Note: the PDK is modified. The flow below ran on IHP SG13G2 with a modified .lib file, in which the cells' delays, pin capacitances and power were randomly rescaled. The results are therefore not those of the original IHP SG13G2. The other PDK files (.lef, .gds, wire RC) are unchanged.

## src/rtl/alu_mul_seq.sv

```systemverilog
// Purpose: sequences the shared ALU through shift-and-add to form the low WIDTH bits of a*b.
// Latency: done pulses 1+WIDTH+popcount(b) cycles after the accepted start (9..17 for WIDTH=8).
// Backpressure: none; start is only sampled in IDLE, and start while busy is dropped.
//
// Ports:
//   clk, reset           rising-edge clock, synchronous active-high reset
//   start, a, b          request and operands (latched when start is accepted)
//   busy, done           busy = not idle; done = one-cycle result-valid pulse
//   result, zero, ovf    registered low product bits, ALU zero of last op, sticky overflow
//   alu_a, alu_b, alu_op ALU drive (combinational from state)
//   alu_y, alu_zero      ALU combinational result and zero flag
module alu_mul_seq #(
    parameter int         WIDTH   = 8,
    parameter logic [2:0] OP_PASS = 3'b000,
    parameter logic [2:0] OP_ADD  = 3'b010,
    parameter logic [2:0] OP_SHL  = 3'b111
) (
    input  logic             clk,
    input  logic             reset,
    input  logic             start,
    input  logic [WIDTH-1:0] a,
    input  logic [WIDTH-1:0] b,
    output logic             busy,
    output logic             done,
    output logic [WIDTH-1:0] result,
    output logic             zero,
    output logic             ovf,
    output logic [WIDTH-1:0] alu_a,
    output logic [WIDTH-1:0] alu_b,
    output logic [2:0]       alu_op,
    input  logic [WIDTH-1:0] alu_y,
    input  logic             alu_zero
);

    localparam int CW = (WIDTH > 1) ? $clog2(WIDTH) : 1;

    typedef enum logic [1:0] {
        S_IDLE  = 2'd0,
        S_SHIFT = 2'd1,
        S_ADD   = 2'd2,
        S_DONE  = 2'd3
    } state_t;

    state_t           state_q;
    logic [WIDTH-1:0] acc_q;
    logic [WIDTH-1:0] mcand_q;
    logic [WIDTH-1:0] mplier_q;
    logic [WIDTH-1:0] result_q;
    logic [CW-1:0]    cnt_q;
    logic             zero_q;
    logic             ovf_q;

    // ALU operands follow the state directly so the ALU result is ready
    // within the same cycle the state needs it.
    always_comb begin
        alu_a  = '0;
        alu_b  = '0;
        alu_op = OP_PASS;
        case (state_q)
            S_SHIFT: begin
                alu_a  = acc_q;
                alu_op = OP_SHL;
            end
            S_ADD: begin
                alu_a  = acc_q;
                alu_b  = mcand_q;
                alu_op = OP_ADD;
            end
            default: ;
        endcase
    end

    // MSB-first: each multiplier bit costs one shift, plus one add when set.
    // The add for a bit stays on the same cnt; cnt steps only when leaving the bit.
    always_ff @(posedge clk) begin
        if (reset) begin
            state_q  <= S_IDLE;
            acc_q    <= '0;
            mcand_q  <= '0;
            mplier_q <= '0;
            cnt_q    <= '0;
            result_q <= '0;
            zero_q   <= 1'b0;
            ovf_q    <= 1'b0;
        end else begin
            case (state_q)
                S_IDLE: begin
                    if (start) begin
                        acc_q    <= '0;
                        mcand_q  <= a;
                        mplier_q <= b;
                        cnt_q    <= CW'(WIDTH - 1);
                        ovf_q    <= 1'b0;
                        state_q  <= S_SHIFT;
                    end
                end
                S_SHIFT: begin
                    acc_q <= alu_y;
                    // A set MSB is about to be shifted out of the accumulator.
                    ovf_q <= ovf_q | acc_q[WIDTH-1];
                    if (mplier_q[cnt_q]) begin
                        state_q <= S_ADD;
                    end else if (cnt_q == '0) begin
                        result_q <= alu_y;
                        zero_q   <= alu_zero;
                        state_q  <= S_DONE;
                    end else begin
                        cnt_q <= cnt_q - CW'(1);
                    end
                end
                S_ADD: begin
                    acc_q <= alu_y;
                    // Unsigned wrap on the add means a carry out of WIDTH bits.
                    ovf_q <= ovf_q | (alu_y < acc_q);
                    if (cnt_q == '0) begin
                        result_q <= alu_y;
                        zero_q   <= alu_zero;
                        state_q  <= S_DONE;
                    end else begin
                        cnt_q   <= cnt_q - CW'(1);
                        state_q <= S_SHIFT;
                    end
                end
                S_DONE: begin
                    state_q <= S_IDLE;
                end
                default: state_q <= S_IDLE;
            endcase
        end
    end

    assign busy   = (state_q != S_IDLE);
    assign done   = (state_q == S_DONE);
    assign result = result_q;
    assign zero   = zero_q;
    assign ovf    = ovf_q;

endmodule

```

## config.mk

```make
export PLATFORM = ihp-sg13g2
export DESIGN_NAME = alu_mul_seq
export DESIGN_NICKNAME = d
export VERILOG_FILES = /design/src/rtl/alu_mul_seq.sv
export SDC_FILE = /design/constraint.sdc
export NUM_CORES = 1
export LEC_CHECK = 0
export ABC_AREA = 1
export BUFFER_PORTS_ARGS = -buffer_cell sg13g2_buf_4
export CORE_ASPECT_RATIO = 1.2
export CORE_MARGIN = 22
export CORE_UTILIZATION = 50
export CTS_BUF_LIST = sg13g2_buf_8
export DETAILED_ROUTE_END_ITERATION = 16
export LIB_FILES = /design/modified/sg13g2_stdcell_typ_1p20V_25C.lib
export PLACE_DENSITY = 0.75
export SYNTH_ARGS = -nofsm -noshare
export SYNTH_HDL_FRONTEND = slang
export SYNTH_SLANG_ARGS = --single-unit
```

## constraint.sdc

```tcl
create_clock -name clk -period 0.8 [get_ports clk]
set_input_delay 0.08 -clock clk [delete_from_list [all_inputs] [get_ports clk]]
set_output_delay 0.08 -clock clk [all_outputs]
set_load 0.05 [all_outputs]
```

## ihp-sg13g2_excerpts/config.mk

```make
# From ihp-sg13g2/config.mk (excerpt)
# The design's config.mk overrides what is set with ?=.
export DONT_USE_CELLS += \
sg13g2_lgcp_1 \
sg13g2_sighold \
sg13g2_slgcp_1 \
sg13g2_dfrbp_2
export IO_PLACER_V ?= Metal2
export IO_PLACER_H ?= Metal3
export MIN_ROUTING_LAYER    ?= Metal2
export MAX_ROUTING_LAYER    ?= Metal5
```

## ihp-sg13g2_excerpts/tech.lef

```lef
# From ihp-sg13g2/lef/sg13g2_tech.lef (excerpt)
LAYER Metal2
  TYPE ROUTING ;
  DIRECTION VERTICAL ;
  PITCH 0.48 ;
  WIDTH 0.20 ;
END Metal2
LAYER Metal3
  TYPE ROUTING ;
  DIRECTION HORIZONTAL ;
  PITCH 0.42 ;
  WIDTH 0.20 ;
END Metal3
LAYER Metal4
  TYPE ROUTING ;
  DIRECTION VERTICAL ;
  PITCH 0.48 ;
  WIDTH 0.20 ;
END Metal4
LAYER Metal5
  TYPE ROUTING ;
  DIRECTION HORIZONTAL ;
  PITCH 0.42 ;
  WIDTH 0.20 ;
END Metal5
# From ihp-sg13g2/lef/sg13g2_stdcell.lef (excerpt)
SITE CoreSite
  CLASS CORE ;
  SIZE 0.48 BY 3.78 ;
END CoreSite
```

## ihp-sg13g2_excerpts/setRC.tcl

```tcl
# From ihp-sg13g2/setRC.tcl (excerpt)
# Resistance in kohm and capacitance in pF, per um of wire. Final timing uses extracted values instead.
set_layer_rc -layer Metal2 -resistance 2.53519E-03 -capacitance 1.69121E-04
set_layer_rc -layer Metal3 -resistance 1.54329E-03 -capacitance 1.82832E-04
set_layer_rc -layer Metal4 -resistance 6.31424E-04 -capacitance 1.66454E-04
set_layer_rc -layer Metal5 -resistance 6.84051E-04 -capacitance 8.57431E-05
set_wire_rc -signal -resistance 2.07259E-03 -capacitance 1.73072E-04
set_wire_rc -clock -resistance 2.48603E-03 -capacitance 1.44812E-04
```

## ihp-sg13g2_excerpts/modified/cells.lib

```liberty
/* modified .lib: these are not the original PDK's values */
/* An excerpt, not the whole library; the values are the modified ones that the flow read. It holds,
   for a selection of cell families, the type with the most total area after synthesis of the first
   run. Some cells of the worst setup path after synthesis of the first run are included. Delay
   tables are given for some arcs of that path, cut to the rows and columns near its slews and
   loads. Where several tables fit an arc's edges, the slowest sets its delay; tables that set no
   delay on this path are left out. The other tables are samples, cut to their first index points.
   Other cells, attributes and tables are omitted. */
/* /design/modified/sg13g2_stdcell_typ_1p20V_25C.lib (modified) */
library (sg13g2_stdcell_typ_1p20V_25C) {
  delay_model : table_lookup;
  capacitive_load_unit (1,pf);
  leakage_power_unit : "1pW";
  time_unit : "1ns";
  voltage_unit : "1V";
  nom_voltage : 1.2;
  power_lut_template (POWER_7x7ds1) {
    variable_1 : input_transition_time;
    variable_2 : total_output_net_capacitance;
  }
  lu_table_template (TIMING_DELAY_7x7ds1) {
    variable_1 : input_net_transition;
    variable_2 : total_output_net_capacitance;
  }
  power_lut_template (passive_POWER_7x1ds1) {
    variable_1 : input_transition_time;
  }
  cell (sg13g2_a21o_1) {
    area : 12.7008;
    cell_leakage_power : 158.296;
    pin (X) {
      direction : "output";
      function : "((A1*A2)+B1)";
      timing () {
        related_pin : "A1";
        timing_sense : positive_unate;
        timing_type : combinational;
        when : "!B1";
        cell_fall (TIMING_DELAY_7x7ds1) {
          index_1 ("0.0186, 0.0966");
          index_2 ("0.001, 0.0234");
          values ( \
            "0.0671828, 0.113639", \
            "0.0889972, 0.135948" \
          );
        }
      }
    }
    pin (A1) {
      direction : "input";
      capacitance : 0.00271758;
    }
    pin (A2) {
      direction : "input";
      capacitance : 0.00280734;
    }
    pin (B1) {
      direction : "input";
      capacitance : 0.00263163;
    }
  }
  cell (sg13g2_buf_8) {
    area : 23.5872;
    cell_leakage_power : 1357.67;
    pin (X) {
      direction : "output";
      function : "A";
      timing () {
        related_pin : "A";
        timing_sense : positive_unate;
        timing_type : combinational;
        cell_rise (TIMING_DELAY_7x7ds1) {
          index_1 ("0.0186, 0.0966, 0.174");
          index_2 ("0.001, 0.1872");
          values ( \
            "0.0419028, 0.0965332", \
            "0.0702589, 0.125771", \
            "0.088707, 0.145692" \
          );
        }
      }
    }
    pin (A) {
      direction : "input";
      capacitance : 0.00788052;
    }
  }
  cell (sg13g2_dfrbpq_1) {
    area : 48.9888;
    cell_leakage_power : 581.988;
    pin (Q) {
      direction : "output";
      function : "IQ";
      timing () {
        related_pin : "CLK";
        timing_sense : non_unate;
        timing_type : rising_edge;
        cell_fall (TIMING_DELAY_7x7ds1) {
          index_1 ("0.0186, 0.0966, 0.174");
          index_2 ("0.001, 0.0234, 0.039");
          values ( \
            "0.145028, 0.196571, 0.229107", \
            "0.18038, 0.232042, 0.264707", \
            "0.204146, 0.255781, 0.28841" \
          );
        }
      }
    }
    pin (CLK) {
      direction : "input";
      capacitance : 0.00213265;
      internal_power () {
        rise_power (passive_POWER_7x1ds1) {
          index_1 ("0.0186, 0.0966, 0.174");
          values ( \
            "0.0125934, 0.012153, 0.0121831" \
          );
        }
      }
    }
    pin (D) {
      direction : "input";
      capacitance : 0.00109311;
    }
    pin (RESET_B) {
      direction : "input";
      capacitance : 0.00391673;
    }
    ff (IQ,IQN) {
      clear : "RESET_B'";
      clocked_on : "CLK";
      next_state : "D";
    }
  }
  cell (sg13g2_inv_1) {
    area : 5.4432;
    cell_leakage_power : 119.076;
    pin (Y) {
      direction : "output";
      function : "!(A)";
      timing () {
        related_pin : "A";
        timing_sense : negative_unate;
        timing_type : combinational;
        cell_rise (TIMING_DELAY_7x7ds1) {
          index_1 ("0.0186, 0.0966, 0.174, 0.3294");
          index_2 ("0.001, 0.0234");
          values ( \
            "0.0137783, 0.0568809", \
            "0.0266884, 0.0853439", \
            "0.0331377, 0.10789", \
            "0.0411715, 0.142768" \
          );
        }
      }
      internal_power () {
        related_pin : "A";
        rise_power (POWER_7x7ds1) {
          index_1 ("0.0186, 0.0966");
          index_2 ("0.001, 0.0234, 0.039");
          values ( \
            "0.00160947, 0.00206968, 0.00206335", \
            "0.001609, 0.0018135, 0.00189476" \
          );
        }
      }
    }
    pin (A) {
      direction : "input";
      capacitance : 0.00235131;
    }
  }
  cell (sg13g2_nand2_1) {
    area : 7.2576;
    cell_leakage_power : 103.994;
    pin (Y) {
      direction : "output";
      function : "!(A*B)";
      timing () {
        related_pin : "A";
        timing_sense : negative_unate;
        timing_type : combinational;
        cell_rise (TIMING_DELAY_7x7ds1) {
          index_1 ("0.0186, 0.0966");
          index_2 ("0.001, 0.0234");
          values ( \
            "0.0129493, 0.0495104", \
            "0.0249122, 0.0738224" \
          );
        }
        cell_fall (TIMING_DELAY_7x7ds1) {
          index_1 ("0.0186, 0.0966");
          index_2 ("0.001, 0.0234");
          values ( \
            "0.0171851, 0.0707609", \
            "0.0301708, 0.0943914" \
          );
        }
      }
      timing () {
        related_pin : "B";
        timing_sense : negative_unate;
        timing_type : combinational;
        cell_fall (TIMING_DELAY_7x7ds1) {
          index_1 ("0.0186, 0.0966");
          index_2 ("0.001, 0.0234, 0.039, 0.0648, 0.108");
          values ( \
            "0.0199847, 0.0730598, 0.10936, 0.169357, 0.269864", \
            "0.0340258, 0.0940842, 0.130831, 0.190977, 0.291498" \
          );
        }
      }
      internal_power () {
        related_pin : "B";
        rise_power (POWER_7x7ds1) {
          index_1 ("0.0186, 0.0966");
          index_2 ("0.001, 0.0234, 0.039");
          values ( \
            "0.00216751, 0.00233145, 0.00230402", \
            "0.001998, 0.00218019, 0.00218596" \
          );
        }
      }
    }
    pin (A) {
      direction : "input";
      capacitance : 0.00239532;
    }
    pin (B) {
      direction : "input";
      capacitance : 0.00247184;
    }
  }
  cell (sg13g2_nand2b_1) {
    area : 9.072;
    pin (Y) {
      direction : "output";
      function : "!(!A_N*B)";
      timing () {
        related_pin : "B";
        timing_sense : negative_unate;
        timing_type : combinational;
        cell_fall (TIMING_DELAY_7x7ds1) {
          index_1 ("0.0186, 0.0966");
          index_2 ("0.001, 0.0234, 0.039");
          values ( \
            "0.0215776, 0.0755284, 0.111983", \
            "0.0348664, 0.0957406, 0.132723" \
          );
        }
      }
    }
    pin (A_N) {
      direction : "input";
      capacitance : 0.00186101;
    }
    pin (B) {
      direction : "input";
      capacitance : 0.00251106;
    }
  }
  cell (sg13g2_o21ai_1) {
    area : 9.072;
    cell_leakage_power : 158.3;
    pin (Y) {
      direction : "output";
      function : "!((A1+A2)*B1)";
      timing () {
        related_pin : "A1";
        timing_sense : negative_unate;
        timing_type : combinational;
        cell_rise (TIMING_DELAY_7x7ds1) {
          index_1 ("0.0186, 0.0966, 0.174");
          index_2 ("0.001, 0.0234, 0.039");
          values ( \
            "0.0494627, 0.165484, 0.244928", \
            "0.0705577, 0.189464, 0.269117", \
            "0.0842742, 0.209986, 0.289931" \
          );
        }
      }
    }
    pin (A1) {
      direction : "input";
      capacitance : 0.00269724;
    }
    pin (A2) {
      direction : "input";
      capacitance : 0.00267248;
    }
    pin (B1) {
      direction : "input";
      capacitance : 0.0025677;
    }
  }
  cell (sg13g2_tiehi) {
    area : 7.2576;
    cell_leakage_power : 64.4534;
    pin (L_HI) {
      direction : "output";
      function : "1";
    }
  }
}
```

Results with the modified .lib:
== The excerpt's cells in the synthesized netlist of the first run ==
{| class="wikitable"
|+ Instances and area
! library cell !! number !! area (um2)
|-
| dfrbpq_1 || 39 || 1910.6
|-
| nand2_1 || 98 || 711.2
|-
| inv_1 || 97 || 528.0
|-
| nand2b_1 || 33 || 299.4
|-
| o21ai_1 || 14 || 127.0
|-
| a21o_1 || 8 || 101.6
|-
| buf_8 || 2 || 47.2
|-
| tiehi || 1 || 7.3
|-
| types not in the excerpt (8) || 58 || 540.7
|-
| all cells || 350 || 4272.9
|}

== Slew, load and delay along the worst setup path after synthesis of the first run ==
Ideal clock, no wire load.

* Kind: reg2reg
* Clock arrival at the launching flip-flop: 0.0000 ns

{| class="wikitable"
|+ Arcs
! library cell !! timing arc !! transitions !! slew at the input (ns) !! fanout !! load (pF) !! cell delay (ns) !! output arrival (ns)
|-
| dfrbpq_1 || CLK to Q || rise to fall || 0.0000 || 4 || 0.0094 || 0.1560 || 0.1560
|-
| inv_1 || A to Y || fall to rise || 0.0364 || 2 || 0.0050 || 0.0250 || 0.1810
|-
| nand2_1 || B to Y || rise to fall || 0.0214 || 2 || 0.0523 || 0.1411 || 0.3221
|-
| inv_1 || A to Y || fall to rise || 0.1695 || 2 || 0.0050 || 0.0461 || 0.3682
|-
| nand2b_1 || B to Y || rise to fall || 0.0372 || 2 || 0.0047 || 0.0340 || 0.4022
|-
| nand2_1 || A to Y || fall to rise || 0.0250 || 9 || 0.0219 || 0.0489 || 0.4511
|-
| nand2_1 || A to Y || rise to fall || 0.0578 || 1 || 0.0027 || 0.0282 || 0.4794
|-
| a21o_1 || A1 to X || fall to fall || 0.0298 || 1 || 0.0023 || 0.0730 || 0.5524
|-
| inv_1 || A to Y || fall to rise || 0.0188 || 1 || 0.0026 || 0.0168 || 0.5692
|-
| nand2_1 || B to Y || rise to fall || 0.0126 || 1 || 0.0023 || 0.0220 || 0.5912
|-
| inv_1 || A to Y || fall to rise || 0.0144 || 1 || 0.0011 || 0.0132 || 0.6045
|}

* Data arrival time: 0.6045 ns
* Data required time: 0.6950 ns
* Slack: 0.0905 ns

Results with the modified .lib:
==> results of run 1 <==
## sequential cells by signal, indices dropped and copies added, names as in the netlist
name	cells
acc_q	8
result	8
zero	1
mcand_q	8
ovf	1
mplier_q	8
state_q	2
cnt_q	3
## how the worst max path moves through the flow
stage	from	end
2_1_floorplan	state_q[0]$_SDFFE_PP0P_	ovf$_SDFFE_PP0P_
3_3_place_gp	cnt_q[1]$_SDFFE_PP0P_	result[0]$_SDFFE_PP0P_
3_5_place_dp	cnt_q[2]$_SDFFE_PP0P_	zero$_SDFFE_PP0P_
4_1_cts	state_q[0]$_SDFFE_PP0P_	alu_b[1]
5_1_grt	cnt_q[1]$_SDFFE_PP0P_	zero$_SDFFE_PP0P_
6_report	state_q[0]$_SDFFE_PP0P_	mplier_q[5]$_SDFFE_PP0P_
## critical path, stage by stage, from the launching register on
cell and delay [ns]:
sg13g2_dfrbpq_1 0.18, sg13g2_inv_1 0.03, sg13g2_nand2_1 0.04, sg13g2_inv_1 0.03, sg13g2_nand2_1 0.10, sg13g2_buf_2 0.11
sg13g2_o21ai_1 0.07, sg13g2_a21o_1 0.06, sg13g2_inv_1 0.02
## routing by layer
metal	share of wire (%)	GRT usage [%]	vias to the layer above
Metal2	55	16.2	892
Metal4	3.2	0	0
Metal5	0	0	-
Metal3	42	8.98	34
Metal1	-	-	1243
## cell families (layout without fill, tap and decap cells)
family	after synthesis	after routing	share of synthesized area, %
AND/OR/NAND/NOR	178	178	34.1
buffers and inverters	109	184	15.5
AO/OA/AOI/OAI	23	23	5.56
flip-flops	39	39	44.7
other	1	39	0.170
## synth_stat cells, drive strengths merged
cell / n
tiehi: 1
buf: 10
dfrbpq: 39
a21oi: 1
nand3: 37
o21ai: 14
inv: 99
nand2b: 33
a21o: 8
nand2: 108
## per-stage QoR
stage | hold WS, ns | utilization [%]
2_1_floorplan | 0.176 | -
3_3_place_gp | 0.222 | 65.6
3_5_place_dp | 0.223 | 65.6
4_1_cts | 0.0950 | 68.3
5_1_grt | 0.100 | 68.5
6_report | 0.102 | 68.5
## power by group through the flow
stage | registers [uW] | clock network [uW] | logic, uW
final | 3620 | 1250 | 1660
after global routing | 3650 | 1350 | 1850
after CTS | 3620 | 1280 | 1660
after detailed placement | 3630 | 0 | 1650
after global placement | 3620 | 0 | 1620
after floorplan | 3770 | 0 | 972
## cell type report
type / count / area, sq um
Inverter: 99 / 546
Multi-Input combinational cell: 201 / 1700
Clock inverter: 1 / 5.44
Fill cell: 453 / 2600
Timing Repair Buffer: 75 / 1000
Tie cell: 39 / 283
Sequential cell: 39 / 1910
Clock buffer: 9 / 212
## repair_timing
item / 4_1_cts / 5_1_grt
endpoints found under the setup margin: 7 / 23
gates resized for setup: 1 / 6
gates cloned: 0 / 0
hold endpoints to repair: 0 / 0
==> metrics.csv, run 1 <==
metric;value;unit
outcome;completed;
Gate power share;25.5;%
Detailed Route Iter0 Violations;90;
critical path start-end classification;reg2reg;
dpl cell area;5420;sq um
Mapped Area;4270;sq um
Worst Setup Slack post-DPL;0.0376;ns
Highest Clock Rate;1350;MHz
setup-violating endpoint count in the final report;0;
Hold Crit Class;in2reg;
GRT Resource Usage Total;6.11;%
total number of placement rows;26;
signal arrival time at the worst endpoint;0.75;ns
vias in the first global route;2149;
total length of routed Metal4 wires;261;um
post-route non-filler standard cell count;463;
post-route antenna net violation count;0;
endpoints failing hold;0;
most frequent standard cell in the layout excluding fill and tap cells;sg13g2_inv_1;
area added between synthesis and finish;32.4;%
first-pass GRT wire length;12800;um
TritonCTS buffer count;9;
reg-to-reg setup timing slack;0.06;ns
startpoint of the worst-slack reg-to-reg timing path;state_q[0]$_SDFFE_PP0P_;
initial core utilization;51.8;%
diode count;0;
sequential fraction of the synthesis area;44.7;%
switching part of the total;23.6;%
number of antenna violations at the first check in global routing;0;
Metal2 Wirelength;4470;um
die boundary height;145;um
share of the synthesized area in the top cell type;44.7;%
overall via count from detail_route;2169;
endpoint kind of the worst setup timing path;flop;
endpoint required time on the critical path;0.81;ns
Tot Pwr;6530;uW
Worst-path clk slew;0.02;ns
Reg-to-Reg End;mplier_q[5]$_SDFFE_PP0P_;
register bit count reported by yosys;39;
maximum fanout encountered on the critical timing path;8;
detailed-routed wire length on Metal3;3410;um
DP HPWL;6650;um
total die area;18700;sq um
final-layout setup total negative slack;0;ns
clock network fraction of design power;19.1;%
Routed WL;8140;um
cell-internal power;4990;uW
PwrDens;1150;nW/um^2
final setup margin;0.0604;ns
detail-routed via count per cell;4.68;
worst hold start;b[6];
number of buffers between clock root and the deepest sink;2;
total grt overflow;0;
power dissipated by switching net loads;1540;uW
number of cells in the design after placement;453;
most used cells in the layout excluding fill and tap cells;sg13g2_inv_1 (98), sg13g2_nand2_1 (97), sg13g2_buf_4 (60);
total DRC errors in the routed layout;0;
global placer's final weighted congestion;0.514;
Mapped Cells;350;
worst supply voltage drop on vdd;11.6;mV
worst clock skew;0.00238;ns
crit path time final;0.740;ns
fraction of power consumed by sequential logic;55.4;%
insertion delay to the later sink of the worst-skew pair;0.12;ns
cell count of the worst hold path;4;
Die Wd;128;um
1st-pass router iterations;4;
Avg Cell Area, Syn;12.2;sq um
Tapcells;0;
leakage power total;0.249;uW
FF-to-FF path depth;8;
setup bufs post-CTS;0;
CTS HTree Levels;3;
count of synthesis-stage warnings from yosys;1;
ratio of cells with drive above 1 in the final layout;18.8;%
number of sinks on the clock net;39;
cell type with the largest total area after synthesis;sg13g2_dfrbpq_1;
Tcrit/Tclk final;92.5;%
number of max-fanout violations in the final report;0;
number of library cell types mapped by synthesis;16;
largest net degree at the start of global routing;9;
# Max-Cap Violations;0;
Std-Cell Core Area;8260;sq um
number of buffers inserted for hold repair after clock tree synthesis;0;
routed length per placed instance;17.6;um
number of max-slew violations in the final report;0;
Worst Tran Pin Value;0.115;ns
I/O pin total;59;
Layout Nets;492;
number of port buffers;58;
root buffer cell;sg13g2_buf_8;
CTS tree;done;
setup repair after global routing missed its margin;false;
ranking of synthesized cells by area;sg13g2_dfrbpq_1 (45%), sg13g2_nand2_1 (17%), sg13g2_inv_1 (12%);
worst slew margin relative to its limit;95.4;%
area of all placed cells without fillers;5660;sq um
kind of start point of the critical path;flop;
end point of the worst hold path;mplier_q[6]$_SDFFE_PP0P_;
(Power assumes the default switching activity.)
==> inputs of run 2 (changes only) <==
Settings changed: ABC_AREA 1 to unset, PLACE_DENSITY 0.75 to 0.76.
Results with the modified .lib:
==> metrics.csv, run 2 <==
metric;value;unit;change
maximum fanout encountered on the critical timing path;8;;unchanged
worst clock skew;0.00232;ns;was 0.00238 ns
maximum cell stage delay along the critical path;0.18;ns;about the same
initial core utilization;51.6;%;was 51.8%
Gate power share;30.4;%;was 25.5%
sequential fraction of the synthesis area;48.6;%;was 44.7%
critical path start-end classification;reg2reg;;unchanged
Hold Crit Class;in2reg;;unchanged
Layout Nets;411;;was 492
Highest Clock Rate;1230;MHz;was 1350 MHz
CTS HTree Levels;3;;unchanged
Avg Cell Area, Syn;15.9;sq um;was 12.2 sq um
crit path time final;0.812;ns;was 0.740 ns
Tcrit/Tclk final;101;%;was 92.5%
1st-pass router iterations;4;;unchanged
share of the synthesized area in the top cell type;48.6;%;was 44.7%
slowest stage cell, crit path;sg13g2_dfrbpq_2;;was sg13g2_dfrbpq_1
number of port buffers;58;;unchanged
# Max-Cap Violations;0;;unchanged
TritonCTS buffer count;9;;unchanged
diode count;0;;unchanged
Std-Cell Core Area;7620;sq um;was 8260 sq um
top-count cell post-synth;sg13g2_dfrbpq_1;;was sg13g2_nand2_1
cell-internal power;5390;uW;was 4990 uW
area added between synthesis and finish;43.0;%;was 32.4%
global placer's final weighted congestion;0.537;;was 0.514
number of antenna violations at the first check in global routing;0;;unchanged
overall via count from detail_route;2058;;was 2169
total DRC errors in the routed layout;0;;unchanged
worst supply voltage drop on vdd;18.4;mV;was 11.6 mV
setup-violating endpoint count in the final report;11;;was 0
ratio of cells with drive above 1 in the final layout;27.1;%;was 18.8%
largest net degree at the start of global routing;9;;unchanged
Post-synth top cells;sg13g2_dfrbpq_1 (39), sg13g2_nand2_1 (36), sg13g2_a21oi_1 (19), sg13g2_and2_1 (19), sg13g2_inv_1 (18);;was sg13g2_nand2_1 (98), sg13g2_inv_1 (97), sg13g2_dfrbpq_1 (39)
fraction of the core area covered by cells at the end of the flow;73.9;%;was 68.5%
cell count of the worst hold path;3;;was 4
number of max-fanout violations in the final report;0;;unchanged
endpoint required time on the critical path;0.81;ns;about the same
detail-routed via count per cell;5.30;;was 4.68
post-route non-filler standard cell count;388;;was 463
routed length per placed instance;21.4;um;was 17.6 um
total die area;17600;sq um;was 18700 sq um
insertion delay to the later sink of the worst-skew pair;0.12;ns;about the same
endpoint kind of the worst setup timing path;flop;;unchanged
power dissipated by switching net loads;1710;uW;was 1540 uW
cell chain of the critical path;buf_1 -> nor3_2 -> buf_1 -> a21oi_1 -> o21ai_1 -> buf_4 -> o21ai_1;;was inv_1 -> nand2_1 -> inv_1 -> nand2_1 -> buf_2 -> o21ai_1 -> a21o_1 -> inv_1
worst slew margin relative to its limit;93.8;%;was 95.4%
vias in the first global route;2084;;was 2149
clock network fraction of design power;18.3;%;was 19.1%
critical path's top delay family;buffers and inverters;;unchanged
ranking of synthesized cells by area;sg13g2_dfrbpq_1 (49%), sg13g2_nand2_1 (6.6%), sg13g2_a21oi_1 (4.4%);;was sg13g2_dfrbpq_1 (45%), sg13g2_nand2_1 (17%), sg13g2_inv_1 (12%)
most used cells in the layout excluding fill and tap cells;sg13g2_buf_4 (55), sg13g2_tiehi (39), sg13g2_nand2_1 (36);;was sg13g2_inv_1 (98), sg13g2_nand2_1 (97), sg13g2_buf_4 (60)
number of library cell types mapped by synthesis;30;;was 16
Die Wd;125;um;was 128 um
die boundary height;141;um;was 145 um
Routed WL;8290;um;was 8140 um
Mapped Cells;248;;was 350
I/O pin total;59;;unchanged
multi-input logic area;1730;sq um;was 1700 sq um
number of sinks on the clock net;39;;unchanged
fillers;368;;was 453
post-route antenna net violation count;0;;unchanged
GRT Resource Usage Total;6.78;%;was 6.11%
FF-to-FF path depth;7;;was 8
total buffers and inverters traversed by the critical path;3;;was 4
fraction of power consumed by sequential logic;51.2;%;was 55.4%
Worst-path clk slew;0.02;ns;about the same
outcome;finished, violations left;;was completed
most frequent standard cell in the layout excluding fill and tap cells;sg13g2_buf_4;;was sg13g2_inv_1
final setup margin;-0.0119;ns;was 0.0604 ns
register bit count reported by yosys;39;;unchanged
number of buffers between clock root and the deepest sink;2;;unchanged
setup repair after global routing missed its margin;true;;was false
count of synthesis-stage warnings from yosys;1;;unchanged
Top FF cell, synth;sg13g2_dfrbpq_1;;unchanged
Detailed Route Iter0 Violations;89;;was 90
Crit. path cell count;7;;was 8
number of cells in the design after placement;364;;was 453
Worst Tran Pin Value;0.155;ns;was 0.115 ns
first-pass GRT wire length;13100;um;was 12800 um
kind of start point of the critical path;flop;;unchanged
cell type with the largest total area after synthesis;sg13g2_dfrbpq_1;;unchanged
signal arrival time at the worst endpoint;0.82;ns;was 0.75 ns
Mapped Area;3940;sq um;was 4270 sq um
DP HPWL;6600;um;was 6650 um
Tapcells;0;;unchanged
number of max-slew violations in the final report;0;;unchanged
total number of placement rows;25;;was 26
switching part of the total;24.1;%;was 23.6%
violated checks;setup timing;;
CTS tree;done;;unchanged
PwrDens;1260;nW/um^2;was 1150 nW/um^2
total grt overflow;0;;unchanged
area used by sequential logic in the layout;1920;sq um;was 1910 sq um
Worst Setup Slack post-DPL;-0.0243;ns;was 0.0376 ns
leakage power total;0.220;uW;was 0.249 uW
endpoints failing hold;0;;unchanged
root buffer cell;sg13g2_buf_8;;unchanged
run 2: cell types whose count changed after synthesis, moves of 5 or more:
| cell | delta |
|---|---|
| sg13g2_and2_1 | +19 |
| sg13g2_inv_1 | -79 |
| sg13g2_a221oi_1 | +5 |
| sg13g2_a22oi_1 | +12 |
| sg13g2_a21o_1 | -7 |
| sg13g2_nand2_2 | -10 |
| sg13g2_mux2_1 | +6 |
| sg13g2_nand2b_1 | -24 |
| sg13g2_nor2b_1 | +8 |
| sg13g2_nor2_1 | +13 |
| sg13g2_nand2_1 | -62 |
| sg13g2_a21oi_1 | +18 |
| sg13g2_nand3_1 | -28 |
run 2: stage by stage:
step | power [uW] | hold slack [ns] | setup TNS [ns] | cell area (sq um)
floorplan | 4990 | 0.150 | 0 | 4230
global placement | 5590 | 0.202 | 0 | 5190
detailed placement | 5620 | 0.204 | -0.0841 | 5190
CTS | 7050 | 0.0724 | -0.00691 | 5560
global route | 7420 | 0.0676 | -0.901 | 5630
finish | 7100 | 0.0781 | -0.0315 | 5630
run 2: timing repair:
action                                  4_1_cts  5_1_grt
resized for setup                            11       13
hold buffers                                  0        0
pin swaps                                     1        3
setup buffers                                 8        1
endpoints found under the setup margin       28       50
run 2: worst paths after layout:
check	from	endpoint	slack (ns)
hold reg to reg	mcand_q[0]$_SDFFE_PP0P_	mcand_q[0]$_SDFFE_PP0P_	0.24
setup reg to reg	cnt_q[2]$_SDFFE_PP0P_	result[6]$_SDFFE_PP0P_	-0.01
hold / removal	alu_zero	zero$_SDFFE_PP0P_	0.08
setup / recovery	cnt_q[2]$_SDFFE_PP0P_	result[6]$_SDFFE_PP0P_	-0.01
run 2: worst register-to-register path: cells and delay by family (launching register included):
family / cells / stage delay [ns]
buf+inv: 3 / 0.24
flops: 1 / 0.18
compound gates: 3 / 0.13
simple gates: 1 / 0.15
run 2: area by class of cell:
class | count | area share (%)
inverters | 18 | 1.74
clock buffers | 9 | 3.77
repair buffers | 105 | 24.0
multi-input cells | 171 | 30.8
clock inverters | 7 | 0.677
tie cells | 39 | 5.03
flip-flops and latches | 39 | 34.1
run 2: kinds of logic after synthesis:
group           synth area share (%)
compound gates                  13.8
simple gates                    23.4
mux                             5.67
flops                           48.6
other cells                    0.184
xor+xnor                       0.369
buf+inv                         8.02
run 2: power groups by stage:
stage                     combinational [uW]  clock (uW)  sequential, uW
final                                   2160        1300            3640
after global routing                    2330        1420            3670
after CTS                               2080        1330            3640
after detailed placement                1970           0            3650
after global placement                  1950           0            3640
after floorplan                         1250           0            3730
run 2: per-layer routing:
layer   wire [um]  vias to the layer above  track usage (%)
Metal5          0                        -                0
Metal4        235                        0           0.0543
Metal3       3410                       45             9.75
Metal2       4640                      911             18.5
Metal1          -                     1102                -
==> inputs of run 3 (changes only) <==
Settings changed: RECOVER_POWER set to 50.
Results with the modified .lib:
==> metrics.csv, run 3 (synthesis results as in run 2) <==
metric;value;unit;change
ratio of cells with drive above 1 in the final layout;25.3;%;was 27.1%
endpoint required time on the critical path;0.81;ns;about the same
FF-to-FF path depth;7;;unchanged
cell chain of the critical path;buf_1 -> nor3_2 -> buf_1 -> a21oi_1 -> o21ai_1 -> buf_4 -> o21ai_1;;unchanged
Layout Nets;411;;unchanged
reg-to-reg setup timing slack;-0.02;ns;was -0.01 ns
maximum fanout encountered on the critical timing path;8;;unchanged
post-route non-filler standard cell count;388;;unchanged
overall via count from detail_route;2060;;was 2058
number of max-slew violations in the final report;0;;unchanged
global-route track usage on Metal4;0.0543;%;unchanged
setup-violating endpoint count in the final report;12;;was 11
worst clock skew;0.00231;ns;was 0.00232 ns
number of cells in the design after placement;364;;unchanged
initial core utilization;51.6;%;unchanged
global-route layer with the greatest usage;Metal2;;unchanged
Tapcells;0;;unchanged
routed length per placed instance;21.4;um;about the same
total number of placement rows;25;;unchanged
worst hold start;alu_zero;;unchanged
worst slew margin relative to its limit;93.0;%;was 93.8%
detail-routed via count per cell;5.31;;was 5.30
die boundary height;141;um;unchanged
slowest stage cell, crit path;sg13g2_dfrbpq_2;;unchanged
Detailed Route Iter0 Violations;90;;was 89
CTS tree;done;;unchanged
detailed-routed wire length on Metal3;3430;um;was 3410 um
Worst Tran Pin Value;0.176;ns;was 0.155 ns
I/O pin total;59;;unchanged
final setup margin;-0.0200;ns;was -0.0119 ns
endpoint kind of the worst setup timing path;flop;;unchanged
Hold Crit Class;in2reg;;unchanged
signal arrival time at the worst endpoint;0.83;ns;was 0.82 ns
vias in the first global route;2084;;unchanged
violated checks;setup timing;;unchanged
startpoint of the worst-slack reg-to-reg timing path;cnt_q[2]$_SDFFE_PP0P_;;unchanged
number of buffers between clock root and the deepest sink;2;;unchanged
number of buffers inserted for hold repair after clock tree synthesis;0;;unchanged
first-pass GRT wire length;13100;um;unchanged
# Max-Cap Violations;0;;unchanged
final-layout setup total negative slack;-0.0986;ns;was -0.0315 ns
number of port buffers;58;;unchanged
root buffer cell;sg13g2_buf_8;;unchanged
Routed WL;8300;um;was 8290 um
post-route antenna net violation count;0;;unchanged
endpoints failing hold;0;;unchanged
number of sinks on the clock net;39;;unchanged
crit path time final;0.820;ns;was 0.812 ns
area added between synthesis and finish;41.7;%;was 43.0%
largest net degree at the start of global routing;9;;unchanged
grt Metal2 use;18.5;%;unchanged
kind of start point of the critical path;flop;;unchanged
Std-Cell Core Area;7620;sq um;unchanged
setup repair after global routing missed its margin;true;;unchanged
total length of routed Metal4 wires;219;um;was 235 um
1st-pass router iterations;4;;unchanged
PwrDens;1270;nW/um^2;was 1260 nW/um^2
cell count of the worst hold path;3;;unchanged
TritonCTS buffer count;9;;unchanged
Worst-path clk slew;0.02;ns;about the same
total grt overflow;0;;unchanged
end point of the worst hold path;zero$_SDFFE_PP0P_;;unchanged
number of max-fanout violations in the final report;0;;unchanged
CTS HTree Levels;3;;unchanged
fraction of the core area covered by cells at the end of the flow;73.2;%;was 73.9%
total die area;17600;sq um;unchanged
DP HPWL;6600;um;unchanged
number of antenna violations at the first check in global routing;0;;unchanged
leakage power total;0.220;uW;about the same
total buffers and inverters traversed by the critical path;3;;unchanged
global placer's final weighted congestion;0.537;;unchanged
diode count;0;;unchanged
Highest Clock Rate;1220;MHz;was 1230 MHz
critical path start-end classification;reg2reg;;unchanged
maximum cell stage delay along the critical path;0.18;ns;about the same
most frequent standard cell in the layout excluding fill and tap cells;sg13g2_buf_4;;unchanged
Die Wd;125;um;unchanged
total DRC errors in the routed layout;0;;unchanged
Reg-to-Reg End;result[6]$_SDFFE_PP0P_;;unchanged
GRT Resource Usage Total;6.78;%;unchanged
Worst Setup Slack post-DPL;-0.0243;ns;unchanged
insertion delay to the later sink of the worst-skew pair;0.12;ns;about the same
Tcrit/Tclk final;102;%;was 101%
Metal2 Wirelength;4650;um;was 4640 um
worst supply voltage drop on vdd;18.5;mV;was 18.4 mV
outcome;finished, violations left;;unchanged
Metal3 Track Usage GR;9.75;%;unchanged
critical path's top delay family;buffers and inverters;;unchanged
most used cells in the layout excluding fill and tap cells;sg13g2_buf_4 (48), sg13g2_tiehi (39), sg13g2_nand2_1 (36);;was sg13g2_buf_4 (55), sg13g2_tiehi (39), sg13g2_nand2_1 (36)
## run 3: changes by cell type in the layout (fill, tap and decap cells not counted)
cell,delta
sg13g2_buf_1,+7
sg13g2_buf_4,-7
## run 3: worst max path at each step
stage	start	to	slack, ns	cells past startpoint
2_1_floorplan	cnt_q[1]$_SDFFE_PP0P_	result[0]$_SDFFE_PP0P_	0.003	6
3_3_place_gp	cnt_q[1]$_SDFFE_PP0P_	result[7]$_SDFFE_PP0P_	0.0004	5
3_5_place_dp	state_q[1]$_SDFFE_PP0P_	ovf$_SDFFE_PP0P_	-0.02	4
4_1_cts	cnt_q[1]$_SDFFE_PP0P_	result[6]$_SDFFE_PP0P_	-0.007	5
5_1_grt	cnt_q[1]$_SDFFE_PP0P_	result[6]$_SDFFE_PP0P_	-0.05	5
6_report	cnt_q[2]$_SDFFE_PP0P_	result[6]$_SDFFE_PP0P_	-0.02	7
## run 3: cell type report
cell class	count	area (sq um)
Timing Repair Buffer	105	1300
Sequential cell	39	1920
Clock buffer	9	212
Tie cell	39	283
Multi-Input combinational cell	171	1730
Fill cell	373	2040
Clock inverter	7	38.1
Inverter	18	98.0
## run 3: repair_timing
action,in CTS,in global routing
gates cloned,0,0
pin swaps,1,3
endpoints found under the setup margin,28,50
setup buffers,8,1
resized for setup,11,13
## run 3: layer usage
metal | vias up | part of all wire [%]
Metal2 | 914 | 56
Metal1 | 1101 | -
Metal3 | 45 | 41
Metal5 | - | 0
Metal4 | 0 | 2.6
## run 3: report_power, final
group / switching (uW) / internal (uW)
Combinational: 1100 / 1030
Clock: 474 / 829
Sequential: 139 / 3500
Total: 1720 / 5350
## run 3: worst reg2reg max path: cells and delay by family, from the launching register on
| kind | cells | stage delay, ns |
|---|---|---|
| buffers and inverters | 3 | 0.24 |
| AO/OA/AOI/OAI | 3 | 0.13 |
| flip-flops | 1 | 0.18 |
| AND/OR/NAND/NOR | 1 | 0.15 |
## run 3: per-stage QoR
stage | power [uW] | hold slack [ns] | cell area (sq um)
global placement | 5590 | 0.202 | 5190
finish | 7070 | 0.0779 | 5580
floorplan | 4990 | 0.150 | 4230
global route | 7390 | 0.0676 | 5580
CTS | 7050 | 0.0724 | 5560
detailed placement | 5620 | 0.204 | 5190
